<file path="src/rtl/pipe_pkg.sv">
// Shared pipeline definitions: datapath widths, ALUOp encodings and the
// packed control bundle carried between stages.
package pipe_pkg;

    localparam int DATA_W     = 32;
    localparam int REG_ADDR_W = 5;
    localparam int ALUOP_W    = 2;

    localparam logic [ALUOP_W-1:0] ALUOP_ADD   = 2'b00;
    localparam logic [ALUOP_W-1:0] ALUOP_SUB   = 2'b01;
    localparam logic [ALUOP_W-1:0] ALUOP_RTYPE = 2'b10;

    typedef struct packed {
        logic               regDst;
        logic               aluSrc;
        logic               memtoReg;
        logic               regWrite;
        logic               memRead;
        logic               memWrite;
        logic               branch;
        logic [ALUOP_W-1:0] aluOp;
    } ctrl_t;

    localparam ctrl_t CTRL_NOP = '0;

endpackage

</file>
<file path="src/rtl/ctrl_bubble_mux.sv">
// Replaces a decoded control bundle with CTRL_NOP when the stage must kill
// the instruction (bubble or flush). Purely combinational.
module ctrl_bubble_mux
    import pipe_pkg::*;
(
    input  logic  kill,
    input  ctrl_t ctrl_in,
    output ctrl_t ctrl_out
);

    // The whole bundle is swapped at once so no control is ever half-cleared.
    assign ctrl_out = kill ? CTRL_NOP : ctrl_in;

endmodule

</file>
<file path="src/rtl/id_ex_stage_reg.sv">
// ID/EX pipeline register with bubble injection, branch flush and hold.
// Optional macro ID_EX_BUBBLE_COUNT_EN adds a saturating bubble_count output.
module id_ex_stage_reg
    import pipe_pkg::*;
#(
    parameter int DATA_W     = pipe_pkg::DATA_W,
    parameter int REG_ADDR_W = pipe_pkg::REG_ADDR_W,
    parameter int ALUOP_W    = pipe_pkg::ALUOP_W
) (
    input  logic                  clk,
    input  logic                  rst_n,
    input  logic                  control_select,
    input  logic                  flush,
    input  logic                  hold,
    input  logic                  id_valid,
    input  logic                  id_regDst,
    input  logic                  id_aluSrc,
    input  logic                  id_memtoReg,
    input  logic                  id_regWrite,
    input  logic                  id_memRead,
    input  logic                  id_memWrite,
    input  logic                  id_branch,
    input  logic [ALUOP_W-1:0]    id_aluOp,
    input  logic [DATA_W-1:0]     id_pc4,
    input  logic [DATA_W-1:0]     id_rd1,
    input  logic [DATA_W-1:0]     id_rd2,
    input  logic [DATA_W-1:0]     id_imm,
    input  logic [REG_ADDR_W-1:0] id_rs,
    input  logic [REG_ADDR_W-1:0] id_rt,
    input  logic [REG_ADDR_W-1:0] id_rd,
    output logic                  ex_valid,
    output logic                  ID_EX_regDst,
    output logic                  ID_EX_aluSrc,
    output logic                  ID_EX_memtoReg,
    output logic                  ID_EX_regWrite,
    output logic                  ID_EX_memRead,
    output logic                  ID_EX_memWrite,
    output logic                  ID_EX_branch,
    output logic [ALUOP_W-1:0]    ID_EX_aluOp,
    output logic [DATA_W-1:0]     ID_EX_pc4,
    output logic [DATA_W-1:0]     ID_EX_rd1,
    output logic [DATA_W-1:0]     ID_EX_rd2,
    output logic [DATA_W-1:0]     ID_EX_imm,
    output logic [REG_ADDR_W-1:0] ID_EX_rs,
    output logic [REG_ADDR_W-1:0] ID_EX_rt,
    output logic [REG_ADDR_W-1:0] ID_EX_rd
`ifdef ID_EX_BUBBLE_COUNT_EN
    ,
    output logic [31:0]           bubble_count
`endif
);

    ctrl_t id_ctrl;
    ctrl_t ctrl_next;
    ctrl_t ctrl_q;
    logic  kill;
    logic  valid_next;
    logic  load_en;
    logic  valid_q;

    logic [DATA_W-1:0]     pc4_q, rd1_q, rd2_q, imm_q;
    logic [REG_ADDR_W-1:0] rs_q, rt_q, rd_q;

    assign id_ctrl = '{
        regDst:   id_regDst,
        aluSrc:   id_aluSrc,
        memtoReg: id_memtoReg,
        regWrite: id_regWrite,
        memRead:  id_memRead,
        memWrite: id_memWrite,
        branch:   id_branch,
        aluOp:    id_aluOp
    };

    assign kill       = control_select | flush;
    assign valid_next = id_valid & ~kill;
    // Flush must still take effect while the downstream stage is holding.
    assign load_en    = flush | ~hold;

    ctrl_bubble_mux u_ctrl_mux (
        .kill     (kill),
        .ctrl_in  (id_ctrl),
        .ctrl_out (ctrl_next)
    );

    always_ff @(posedge clk) begin
        if (!rst_n) begin
            ctrl_q  <= CTRL_NOP;
            valid_q <= 1'b0;
            pc4_q   <= '0;
            rd1_q   <= '0;
            rd2_q   <= '0;
            imm_q   <= '0;
            rs_q    <= '0;
            rt_q    <= '0;
            rd_q    <= '0;
        end else if (load_en) begin
            ctrl_q  <= ctrl_next;
            valid_q <= valid_next;
            pc4_q   <= id_pc4;
            rd1_q   <= id_rd1;
            rd2_q   <= id_rd2;
            imm_q   <= id_imm;
            rs_q    <= id_rs;
            rt_q    <= id_rt;
            rd_q    <= id_rd;
        end
    end

`ifdef ID_EX_BUBBLE_COUNT_EN
    logic [31:0] bubble_count_q;
    logic        bubble_fire;

    // Only the bubble branch counts; flush and hold both take precedence.
    assign bubble_fire = control_select & ~flush & ~hold;

    always_ff @(posedge clk) begin
        if (!rst_n) begin
            bubble_count_q <= '0;
        end else if (bubble_fire && (bubble_count_q != 32'hFFFF_FFFF)) begin
            bubble_count_q <= bubble_count_q + 32'd1;
        end
    end

    assign bubble_count = bubble_count_q;
`endif

    assign ex_valid       = valid_q;
    assign ID_EX_regDst   = ctrl_q.regDst;
    assign ID_EX_aluSrc   = ctrl_q.aluSrc;
    assign ID_EX_memtoReg = ctrl_q.memtoReg;
    assign ID_EX_regWrite = ctrl_q.regWrite;
    assign ID_EX_memRead  = ctrl_q.memRead;
    assign ID_EX_memWrite = ctrl_q.memWrite;
    assign ID_EX_branch   = ctrl_q.branch;
    assign ID_EX_aluOp    = ctrl_q.aluOp;
    assign ID_EX_pc4      = pc4_q;
    assign ID_EX_rd1      = rd1_q;
    assign ID_EX_rd2      = rd2_q;
    assign ID_EX_imm      = imm_q;
    assign ID_EX_rs       = rs_q;
    assign ID_EX_rt       = rt_q;
    assign ID_EX_rd       = rd_q;

endmodule

</file>
<file path="config.mk">
export PLATFORM = asap7
export DESIGN_NAME = id_ex_stage_reg
export DESIGN_NICKNAME = d
export VERILOG_FILES = /design/src/rtl/pipe_pkg.sv /design/src/rtl/ctrl_bubble_mux.sv /design/src/rtl/id_ex_stage_reg.sv
export SDC_FILE = /design/constraint.sdc
export NUM_CORES = 1
export LEC_CHECK = 0
export ABC_CLOCK_PERIOD_IN_PS = 270
export BUFFER_PORTS_ARGS = -buffer_cell BUFx2_ASAP7_75t_R
export CELL_PAD_IN_SITES_DETAIL_PLACEMENT = 2
export CELL_PAD_IN_SITES_GLOBAL_PLACEMENT = 2
export CORE_MARGIN = 1
export CORE_UTILIZATION = 31
export CORNER = WC
export DETAILED_ROUTE_END_ITERATION = 12
export HOLD_SLACK_MARGIN = 5.0
export PLACE_DENSITY_LB_ADDON = 0.1
export SLEW_MARGIN = 20
export SYNTH_ARGS = -nofsm -noshare
export SYNTH_HDL_FRONTEND = slang
export SYNTH_SLANG_ARGS = --single-unit
</file>
<file path="constraint.sdc">
# times in ps, capacitances in fF
create_clock -name clk -period 270 [get_ports clk]
set_input_delay 0 -clock clk [delete_from_list [all_inputs] [get_ports clk]]
set_output_delay 0 -clock clk [all_outputs]
set_load 5 [all_outputs]
</file>
==> results of run 1 <==
==> what timing repair did <==
action	CTS	global route
hold buffers	238	277
hold endpoints to repair	153	98
resized for setup	153	12
setup buffers	35	78
endpoints found under the setup margin	153	153
==> cells by family after synthesis <==
group                  Yosys count  synth area share [%]
AO/OA/AOI/OAI                  296                  28.0
buffers and inverters          372                  29.0
flip-flops                     153                  41.1
AND/OR/NAND/NOR                 23                  1.96
==> critical path, stage by stage, from the launching register on <==
cell	delay, ps
DFFHQNx1	87
INVx1	29
BUFx3	41
==> registers in the layout, summed over array words and instances (netlist names), 2 cells and up <==
| name | flops |
|---|---|
| ID_EX_imm | 32 |
| ID_EX_rt | 5 |
| ID_EX_rs | 5 |
| ID_EX_pc4 | 32 |
| ID_EX_aluOp | 2 |
| ID_EX_rd2 | 32 |
| ID_EX_rd1 | 32 |
| ID_EX_rd | 5 |
==> worst paths after layout <==
kind,startpoint,slack [ps],to
min,id_rd2[13],16,ID_EX_rd2[13]
max reg2reg,ID_EX_aluSrc,18,ID_EX_aluSrc
min reg2reg,ID_EX_rd1[1],115,ID_EX_rd1[1]
max,ID_EX_imm[11],-14,ID_EX_imm[11]
==> Yosys cell counts <==
master,n,area share (%)
AND3x1,1,0.081
AO21x1,142,11
AOI21x1,10,1.1
BUFx12f,10,2.4
BUFx2,63,4.2
BUFx3,41,3.3
BUFx4f,4,0.43
BUFx6f,89,12
DFFHQNx1,153,41
INVx1,164,6.6
INVx4,1,0.081
NAND2x1,10,0.81
NAND2x2,2,0.27
OA211x2,142,15
OA21x2,2,0.19
OR3x1,10,0.81
==> metal layers <==
layer	global-route usage [%]	share of wire [%]	wire, microns	vias to the layer above
M7	0	0	0	-
M6	0	0	0	0
M5	3.62	4.3	177	0
M4	5.02	8.0	327	207
M3	16.9	52	2140	527
M2	18.5	36	1460	5685
M1	-	-	-	4172
==> through the flow <==
step	cell area (sq um)	std cells
5_1_grt	168	1771
2_1_floorplan	109	844
4_1_cts	142	1416
3_5_place_dp	114	1111
6_report	168	1771
3_3_place_gp	114	1111
==> area by class of cell <==
type | count | area [sq um]
fill | 2577 | 180
multi-input combinational | 319 | 32.5
timing repair buffer | 964 | 73.9
inverter | 165 | 7.35
clock buffer | 26 | 5.26
sequential | 153 | 44.6
tap | 138 | 4.02
clock inverter | 6 | 0.496
==> power groups by stage <==
stage          registers [uW]  logic [uW]  clock network (uW)
2_1_floorplan             589         268                   0
3_3_place_gp              590         280                   0
3_5_place_dp              590         280                   0
4_1_cts                   574         348                 546
5_1_grt                   577         454                 562
6_report                  576         435                 539
==> results.sh, run 1 <==
export IMPL_status="complete, but fails checks"
export IMPL_postRouteAntennaNets=0
export IMPL_critPathLaunchType="register"
export IMPL_nets=1778
export IMPL_dieHeight_microns=20.7
export IMPL_final_cell_mix="BUFx2 (790), INVx1 (159), DFFHQNx1 (153), BUFx3 (153)"
export IMPL_maxSlewHeadroom_pct=56.2
export IMPL_seq_power_share_pct=37.1
export IMPL_min_period_over_period_pct=105
export IMPL_report_final_slew_viol_count=0
export IMPL_violations="negative setup slack"
export IMPL_switchingPower_uw=426
export IMPL_cts_tree="built"
export IMPL_post_route_worst_setup_slack_ps=-13.8
export IMPL_seq_area_frac_synth_pct=41.1
export IMPL_syn2layout_area_growth_pct=54.8
export IMPL_utilization_pct=48.3
export IMPL_core_area_sq_um=348
export IMPL_syn_num_nets=1002
export IMPL_skew_ps=0
export IMPL_synth_cells=844
export IMPL_switching_share_pct=27.5
export IMPL_hold_slack_ps=16.2
export IMPL_hold_violations=0
export IMPL_die_area_sq_um=429
export IMPL_grt_pass1_vias=8927
export IMPL_p_clk_share_pct=34.8
export IMPL_tns_ps=-93.5
export IMPL_crit_required_ps=270
export IMPL_firstDrtPassIters=4
export IMPL_finalCriticalPeriod_ps=284
export IMPL_hold_path_class="in -> reg"
export IMPL_layout_commonest_cell="BUFx2"
export IMPL_tightest_slew_ps=140
export IMPL_critical_path_class="reg -> out"
export IMPL_worstPathArrival_ps=284
export IMPL_holdPathStages=6
export IMPL_syn_area_sq_um=109
export IMPL_dp_hpwl_mm=2.04
export IMPL_synth_seq_cells=153
export IMPL_power_uw=1550
export IMPL_clkSlewWorstSetupHoldPaths_ps=24
export IMPL_viasPerCell=5.98
export IMPL_grt_overflow=0
export IMPL_p_per_area_mw_per_mm2=9220
export IMPL_grt_pass1_wl_mm=4.80
export IMPL_worstSetupEndpointType="output pin"
export IMPL_drive_gt1_share_pct=70.3
export IMPL_ff2ff_path_depth=6
export IMPL_path_max_fanout=2
export IMPL_clock_latency_ps=125
export IMPL_drt_iter0_markers=161
export IMPL_pre_cts_ws_ps=18.1
export IMPL_internal_power_uw=1120
export IMPL_fmax_mhz=3520
export IMPL_vdd_drop_max_mv=3.22
export IMPL_p_leak_uw=2.21
export IMPL_maxCapViolCount=0
export IMPL_ys_types=16
export IMPL_numPortBuffers=310
export IMPL_clock_path_buffers=2
export IMPL_wl_per_cell_microns=2.32
export IMPL_post_synth_cell_area_avg_sq_um=0.129
export IMPL_dr_total_vias=10600
export IMPL_setup_viol=21
export IMPL_root_buffer="BUFx4"
export IMPL_wirelength_mm=4.11
export IMPL_p_comb_share_pct=28.1
export IMPL_num_antenna_cells=0
export IMPL_die_w_microns=20.7
export IMPL_htreeDepth=4
export IMPL_drc=0
export IMPL_rsz0062_at_grt="true"
export IMPL_grt_usage_pct=8.94
export IMPL_row_count=69
export IMPL_cts_buffers=17
export IMPL_ys_warn_count=1
export IMPL_clock_sinks=153
export IMPL_start_util_pct=31.2
export IMPL_gp_congestion=0.541
export IMPL_ioPinCount=311
export IMPL_grt_max_degree=51
No activity file was read; power rests on OpenSTA's default activity.
==> run 2, diff against run 1 <==
--- a/config.mk
+++ b/config.mk
@@ -13,6 +13,7 @@
 export CORE_UTILIZATION = 31
 export CORNER = WC
 export DETAILED_ROUTE_END_ITERATION = 12
+export GPL_TIMING_DRIVEN = 0
 export HOLD_SLACK_MARGIN = 5.0
 export PLACE_DENSITY_LB_ADDON = 0.1
 export SLEW_MARGIN = 20
==> run 2 against run 1 <==
  * The flow still finishes with violations (negative setup slack)
  * Final cell count up 2.2%
  * Combinational power up 13%
  * Hold slack worse by 6.6 ps
  * Sequential share of layout area down 1.6 points
  * Die area unchanged
  * Clock power down 8.7%
  * Critical path type unchanged
  * Largest cell class unchanged
  * Largest power group unchanged
==> results.sh, run 2 (same netlist as run 1, synthesis figures left out) <==
export IMPL_crit_required_ps=270
export IMPL_vdd_drop_max_mv=3.71
export IMPL_p_clk_share_pct=31.6
export IMPL_seq_power_share_pct=37.0
export IMPL_grt_pass1_wl_mm=5.50
export IMPL_cts_tree="built"
export IMPL_firstDrtPassIters=4
export IMPL_path_max_fanout=2
export IMPL_crit_buf_inv=2
export IMPL_ioPinCount=311
export IMPL_die_w_microns=20.7
export IMPL_wl_m4_microns=323
export IMPL_hold_violations=0
export IMPL_min_period_over_period_pct=105
export IMPL_skew_ps=0
export IMPL_dieHeight_microns=20.7
export IMPL_fin_area_sq_um=179
export IMPL_start_util_pct=31.2
export IMPL_grt_overflow=0
export IMPL_postRouteAntennaNets=0
export IMPL_rsz0062_at_grt="true"
export IMPL_die_area_sq_um=429
export IMPL_slowest_delay_ps=85
export IMPL_cts_buffers=17
export IMPL_pre_cts_ws_ps=-18.9
export IMPL_grt_max_degree=17
export IMPL_numPortBuffers=308
export IMPL_critPathLaunchType="register"
export IMPL_dr_total_vias=10800
export IMPL_crit_family="flip-flops"
export IMPL_nets=1818
export IMPL_drt_iter0_markers=148
export IMPL_tns_ps=-120
export IMPL_p_leak_uw=2.59
export IMPL_p_comb_share_pct=31.4
export IMPL_setup_viol=31
export IMPL_worstSetupEndpointType="output pin"
export IMPL_wl_per_cell_microns=2.41
export IMPL_clock_path_buffers=2
export IMPL_clock_sinks=153
export IMPL_final_cell_mix="BUFx2 (708), BUFx3 (184), INVx1 (154)"
export IMPL_drc=0
export IMPL_grt_usage_pct=10.2
export IMPL_m3_length_mm=2.25
export IMPL_hold_path_class="in -> reg"
export IMPL_root_buffer="BUFx4"
export IMPL_syn2layout_area_growth_pct=64.7
export IMPL_power_uw=1560
export IMPL_maxCapViolCount=0
export IMPL_htreeDepth=4
export IMPL_cp_cell_sequence="INVx1 > BUFx3"
export IMPL_gp_congestion=0.552
export IMPL_report_final_slew_viol_count=0
export IMPL_p_per_area_mw_per_mm2=8720
export IMPL_core_area_sq_um=348
export IMPL_wl_m2_mm=1.62
export IMPL_viasPerCell=5.94
export IMPL_switchingPower_uw=431
export IMPL_wirelength_mm=4.37
export IMPL_maxSlewHeadroom_pct=65.7
export IMPL_num_antenna_cells=0
export IMPL_tightest_slew_ps=110
export IMPL_grt_pass1_vias=10200
export IMPL_fmax_mhz=3540
export IMPL_critPathSlowestCell="DFFHQNx1"
export IMPL_row_count=69
export IMPL_finalCriticalPeriod_ps=283
export IMPL_switching_share_pct=27.6
export IMPL_status="complete, but fails checks"
export IMPL_layout_commonest_cell="BUFx2"
export IMPL_worstPathArrival_ps=283
export IMPL_clkSlewWorstSetupHoldPaths_ps=24
export IMPL_clock_latency_ps=125
export IMPL_n_fill_cell=2581
export IMPL_critical_path_class="reg -> out"
export IMPL_post_route_worst_setup_slack_ps=-12.6
export IMPL_drive_gt1_share_pct=71.3
export IMPL_dp_hpwl_mm=2.26
export IMPL_violations="negative setup slack"
export IMPL_internal_power_uw=1130
export IMPL_dpl_instance_area_sq_um=135
-- run 2: tightest hold or removal path, delay by kind of cell --
family                 cells  cell delay, ps
buffers and inverters      4             111
AND/OR/NAND/NOR            1              32
AO/OA/AOI/OAI              1              11
-- run 2: repair_timing --
action	CTS	global route
endpoints found under the hold margin	153	61
hold buffers	272	110
resized for setup	159	20
setup buffers	35	72
setup endpoints to repair	153	153
-- run 2: per-stage QoR --
step | std cells | hold WS, ps | utilization, %
2_1_floorplan | 844 | 25.2 | -
3_3_place_gp | 1290 | 54.0 | 38.8
3_5_place_dp | 1290 | 54.6 | 38.8
4_1_cts | 1628 | -35.5 | 47.4
5_1_grt | 1810 | 5.57 | 51.4
6_report | 1810 | 9.58 | 51.4
-- run 2: worst paths after layout --
check                               startpoint        endpoint  slack, ps  cells past startpoint
worst max-delay path             ID_EX_imm[23]   ID_EX_imm[23]        -13                      2
worst min-delay path            control_select  ID_EX_regWrite         10                      6
worst max register to register   ID_EX_imm[16]   ID_EX_imm[16]        0.9                      6
worst min register to register   ID_EX_rd1[22]   ID_EX_rd1[22]        141                      3
-- run 2: routing by layer --
layer  up-vias  share of wire [%]  GRT usage (%)
M6           2               0.14          0.160
M2        5791                 37           20.7
M7           -                  0              0
M5           4                3.9           3.74
M4         190                7.4           4.15
M3         518                 51           21.2
M1        4251                  -              -
-- run 2: layout make-up --
type / instances / area (sq um) / area share (%)
inverters: 165 / 7.41 / 4.14
clock buffers: 27 / 4.84 / 2.71
plain buffers: 207 / 24.2 / 13.6
flip-flops and latches: 153 / 44.6 / 24.9
well taps: 138 / 4.02 / 2.25
repair buffers: 797 / 60.9 / 34.1
clock inverters: 4 / 0.292 / 0.163
multi-input cells: 319 / 32.5 / 18.2
-- run 2: power by group through the flow --
| stage | combinational, uW | sequential (uW) | clock [uW] |
|---|---|---|---|
| floorplan | 268 | 589 | 0 |
| global placement | 362 | 590 | 0 |
| detailed placement | 363 | 590 | 0 |
| CTS | 438 | 575 | 498 |
| global route | 509 | 578 | 514 |
| finish | 490 | 577 | 492 |
==> run 3, diff against run 2 <==
--- a/config.mk
+++ b/config.mk
@@ -14,8 +14,8 @@
 export CORNER = WC
 export DETAILED_ROUTE_END_ITERATION = 12
 export GPL_TIMING_DRIVEN = 0
-export HOLD_SLACK_MARGIN = 5.0
-export PLACE_DENSITY_LB_ADDON = 0.1
+export HOLD_SLACK_MARGIN = 12.0
+export PLACE_DENSITY_LB_ADDON = 0.12
 export SLEW_MARGIN = 20
 export SYNTH_ARGS = -nofsm -noshare
 export SYNTH_HDL_FRONTEND = slang
==> run 3 against run 2 <==
  * The flow still finishes with violations (negative setup slack)
  * Sequential share of layout area down 1.3 points
  * Setup slack got worse by 7.5 ps
  * Sequential power barely moved
  * Flip-flop and latch count stayed put
  * First-iteration DRC count up 2.7%
  * Critical path type unchanged
  * Critical endpoint is now ID_EX_imm[30]
==> results.sh, run 3 (same netlist as run 1, synthesis figures left out) <==
export IMPL_die_w_microns=20.7
export IMPL_rsz0062_at_grt="true"
export IMPL_finalCriticalPeriod_ps=290
export IMPL_final_cell_mix="BUFx2 (839), BUFx3 (184), INVx1 (154)"
export IMPL_hold_violations=0
export IMPL_cts_tree="built"
export IMPL_holdPathStages=7
export IMPL_hold_path_class="in -> reg"
export IMPL_clkSlewWorstSetupHoldPaths_ps=25
export IMPL_cp_startpoint="ID_EX_imm[30]"
export IMPL_layout_commonest_cell="BUFx2"
export IMPL_grt_max_degree=17
export IMPL_fin_area_sq_um=189
export IMPL_fin_cells=1941
export IMPL_dp_hpwl_mm=2.26
export IMPL_dr_total_vias=11600
export IMPL_cts_buffers=17
export IMPL_critPathLaunchType="register"
export IMPL_dpl_instance_area_sq_um=135
export IMPL_maxCapViolCount=0
export IMPL_r2r_end="ID_EX_pc4[25]"
export IMPL_report_final_slew_viol_count=0
export IMPL_post_route_worst_setup_slack_ps=-20.1
export IMPL_fmax_mhz=3450
export IMPL_grt_overflow=0
export IMPL_numPortBuffers=308
export IMPL_grt_pass1_vias=10200
export IMPL_drt_iter0_markers=152
export IMPL_path_max_fanout=2
export IMPL_placed_cells=1290
export IMPL_postRouteAntennaNets=0
export IMPL_m3_length_mm=2.81
export IMPL_wl_m4_microns=375
export IMPL_rrSetupSlack_ps=-10
export IMPL_clock_path_buffers=2
export IMPL_clock_sinks=153
export IMPL_wl_m2_mm=1.76
export IMPL_firstDrtPassIters=4
export IMPL_drc=0
export IMPL_viasPerCell=5.96
export IMPL_dieHeight_microns=20.7
export IMPL_wl_per_cell_microns=2.67
export IMPL_root_buffer="BUFx4"
export IMPL_timing_rr_start="ID_EX_pc4[25]"
export IMPL_grt_usage_pct=10.2
export IMPL_ioPinCount=311
export IMPL_violations="negative setup slack"
export IMPL_p_per_area_mw_per_mm2=8600
export IMPL_gp_congestion=0.551
export IMPL_num_antenna_cells=0
export IMPL_core_area_sq_um=348
export IMPL_die_area_sq_um=429
export IMPL_critical_path_class="reg -> out"
export IMPL_nets=1948
export IMPL_crit_required_ps=270
export IMPL_critPathCapture="ID_EX_imm[30]"
export IMPL_skew_ps=0
export IMPL_ff2ff_path_depth=6
export IMPL_syn2layout_area_growth_pct=73.6
export IMPL_clock_latency_ps=127
export IMPL_drive_gt1_share_pct=73.4
export IMPL_hold_slack_ps=17.9
export IMPL_min_period_over_period_pct=107
export IMPL_status="complete, but fails checks"
export IMPL_grt_pass1_wl_mm=5.43
export IMPL_tightest_slew_ps=121
export IMPL_worstSetupEndpointType="output pin"
export IMPL_row_count=69
export IMPL_htreeDepth=4
export IMPL_maxSlewHeadroom_pct=62.2
export IMPL_wirelength_mm=5.18
export IMPL_min_from="control_select"
export IMPL_vdd_drop_max_mv=3.55
export IMPL_setup_viol=68
export IMPL_p_leak_uw=2.73
export IMPL_start_util_pct=31.2
export IMPL_worstPathArrival_ps=290
==> run 3: cell count changes in the layout (fill, tap and decap cells not counted) <==
cell	delta
BUFx2	+131
BUFx10	+1
INVx3	-1
==> run 3: worst max-delay path, stage by stage, from the launching register on <==
cell      delay (ps)
DFFHQNx1          88
INVx1             31
BUFx3             43
==> run 3: cell type report <==
| class | count | area [sq um] |
|---|---|---|
| Fill cell | 2653 | 160 |
| Buffer | 207 | 24.2 |
| Clock buffer | 29 | 5.12 |
| Clock inverter | 3 | 0.219 |
| Multi-Input combinational cell | 319 | 32.5 |
| Inverter | 165 | 7.41 |
| Tap cell | 138 | 4.02 |
| Timing Repair Buffer | 927 | 70.4 |
| Sequential cell | 153 | 44.6 |
==> run 3: power by group <==
part | switching, uW | leakage, uW | internal, uW | total [uW]
combinational | 230 | 2.19 | 299 | 531
sequential | 13.8 | 0.438 | 564 | 578
clock | 211 | 0.105 | 300 | 511
total | 455 | 2.73 | 1160 | 1620
==> run 3: worst min-delay path by stage <==
| stage | to | slack [ps] |
|---|---|---|
| final | ID_EX_aluOp[1] | 18 |
| after floorplan | ID_EX_aluOp[0] | 25 |
| after global routing | ID_EX_rd2[24] | 12 |
| after global placement | ID_EX_memtoReg | 53 |
| after detailed placement | ID_EX_memRead | 54 |
| after CTS | ID_EX_rd2[10] | -36 |
==> run 3: repair_timing <==
item | in CTS | in global routing
hold buffers | 271 | 246
hold endpoints to repair | 153 | 92
setup buffers | 23 | 79
resized for setup | 158 | 21
endpoints found under the setup margin | 153 | 153
==> run 3: metrics by stage <==
| step | TNS, ps | utilization, % | power [uW] | setup slack, ps |
|---|---|---|---|---|
| floorplan | 0 | - | 857 | 45.3 |
| global placement | -2409 | 38.8 | 952 | -24.7 |
| detailed placement | -2383 | 38.8 | 953 | -24.0 |
| CTS | -87.8 | 47.2 | 1520 | -4.69 |
| global route | -2346 | 54.2 | 1660 | -33.4 |
| finish | -327 | 54.2 | 1620 | -20.1 |
==> run 3: metal layers <==
metal	up-vias	global-route usage (%)	share of wire, %
M7	-	0	0
M6	0	0	0
M5	0	4.07	4.6
M4	210	4.62	7.2
M3	592	21.2	54
M2	6261	19.8	34
M1	4512	-	-
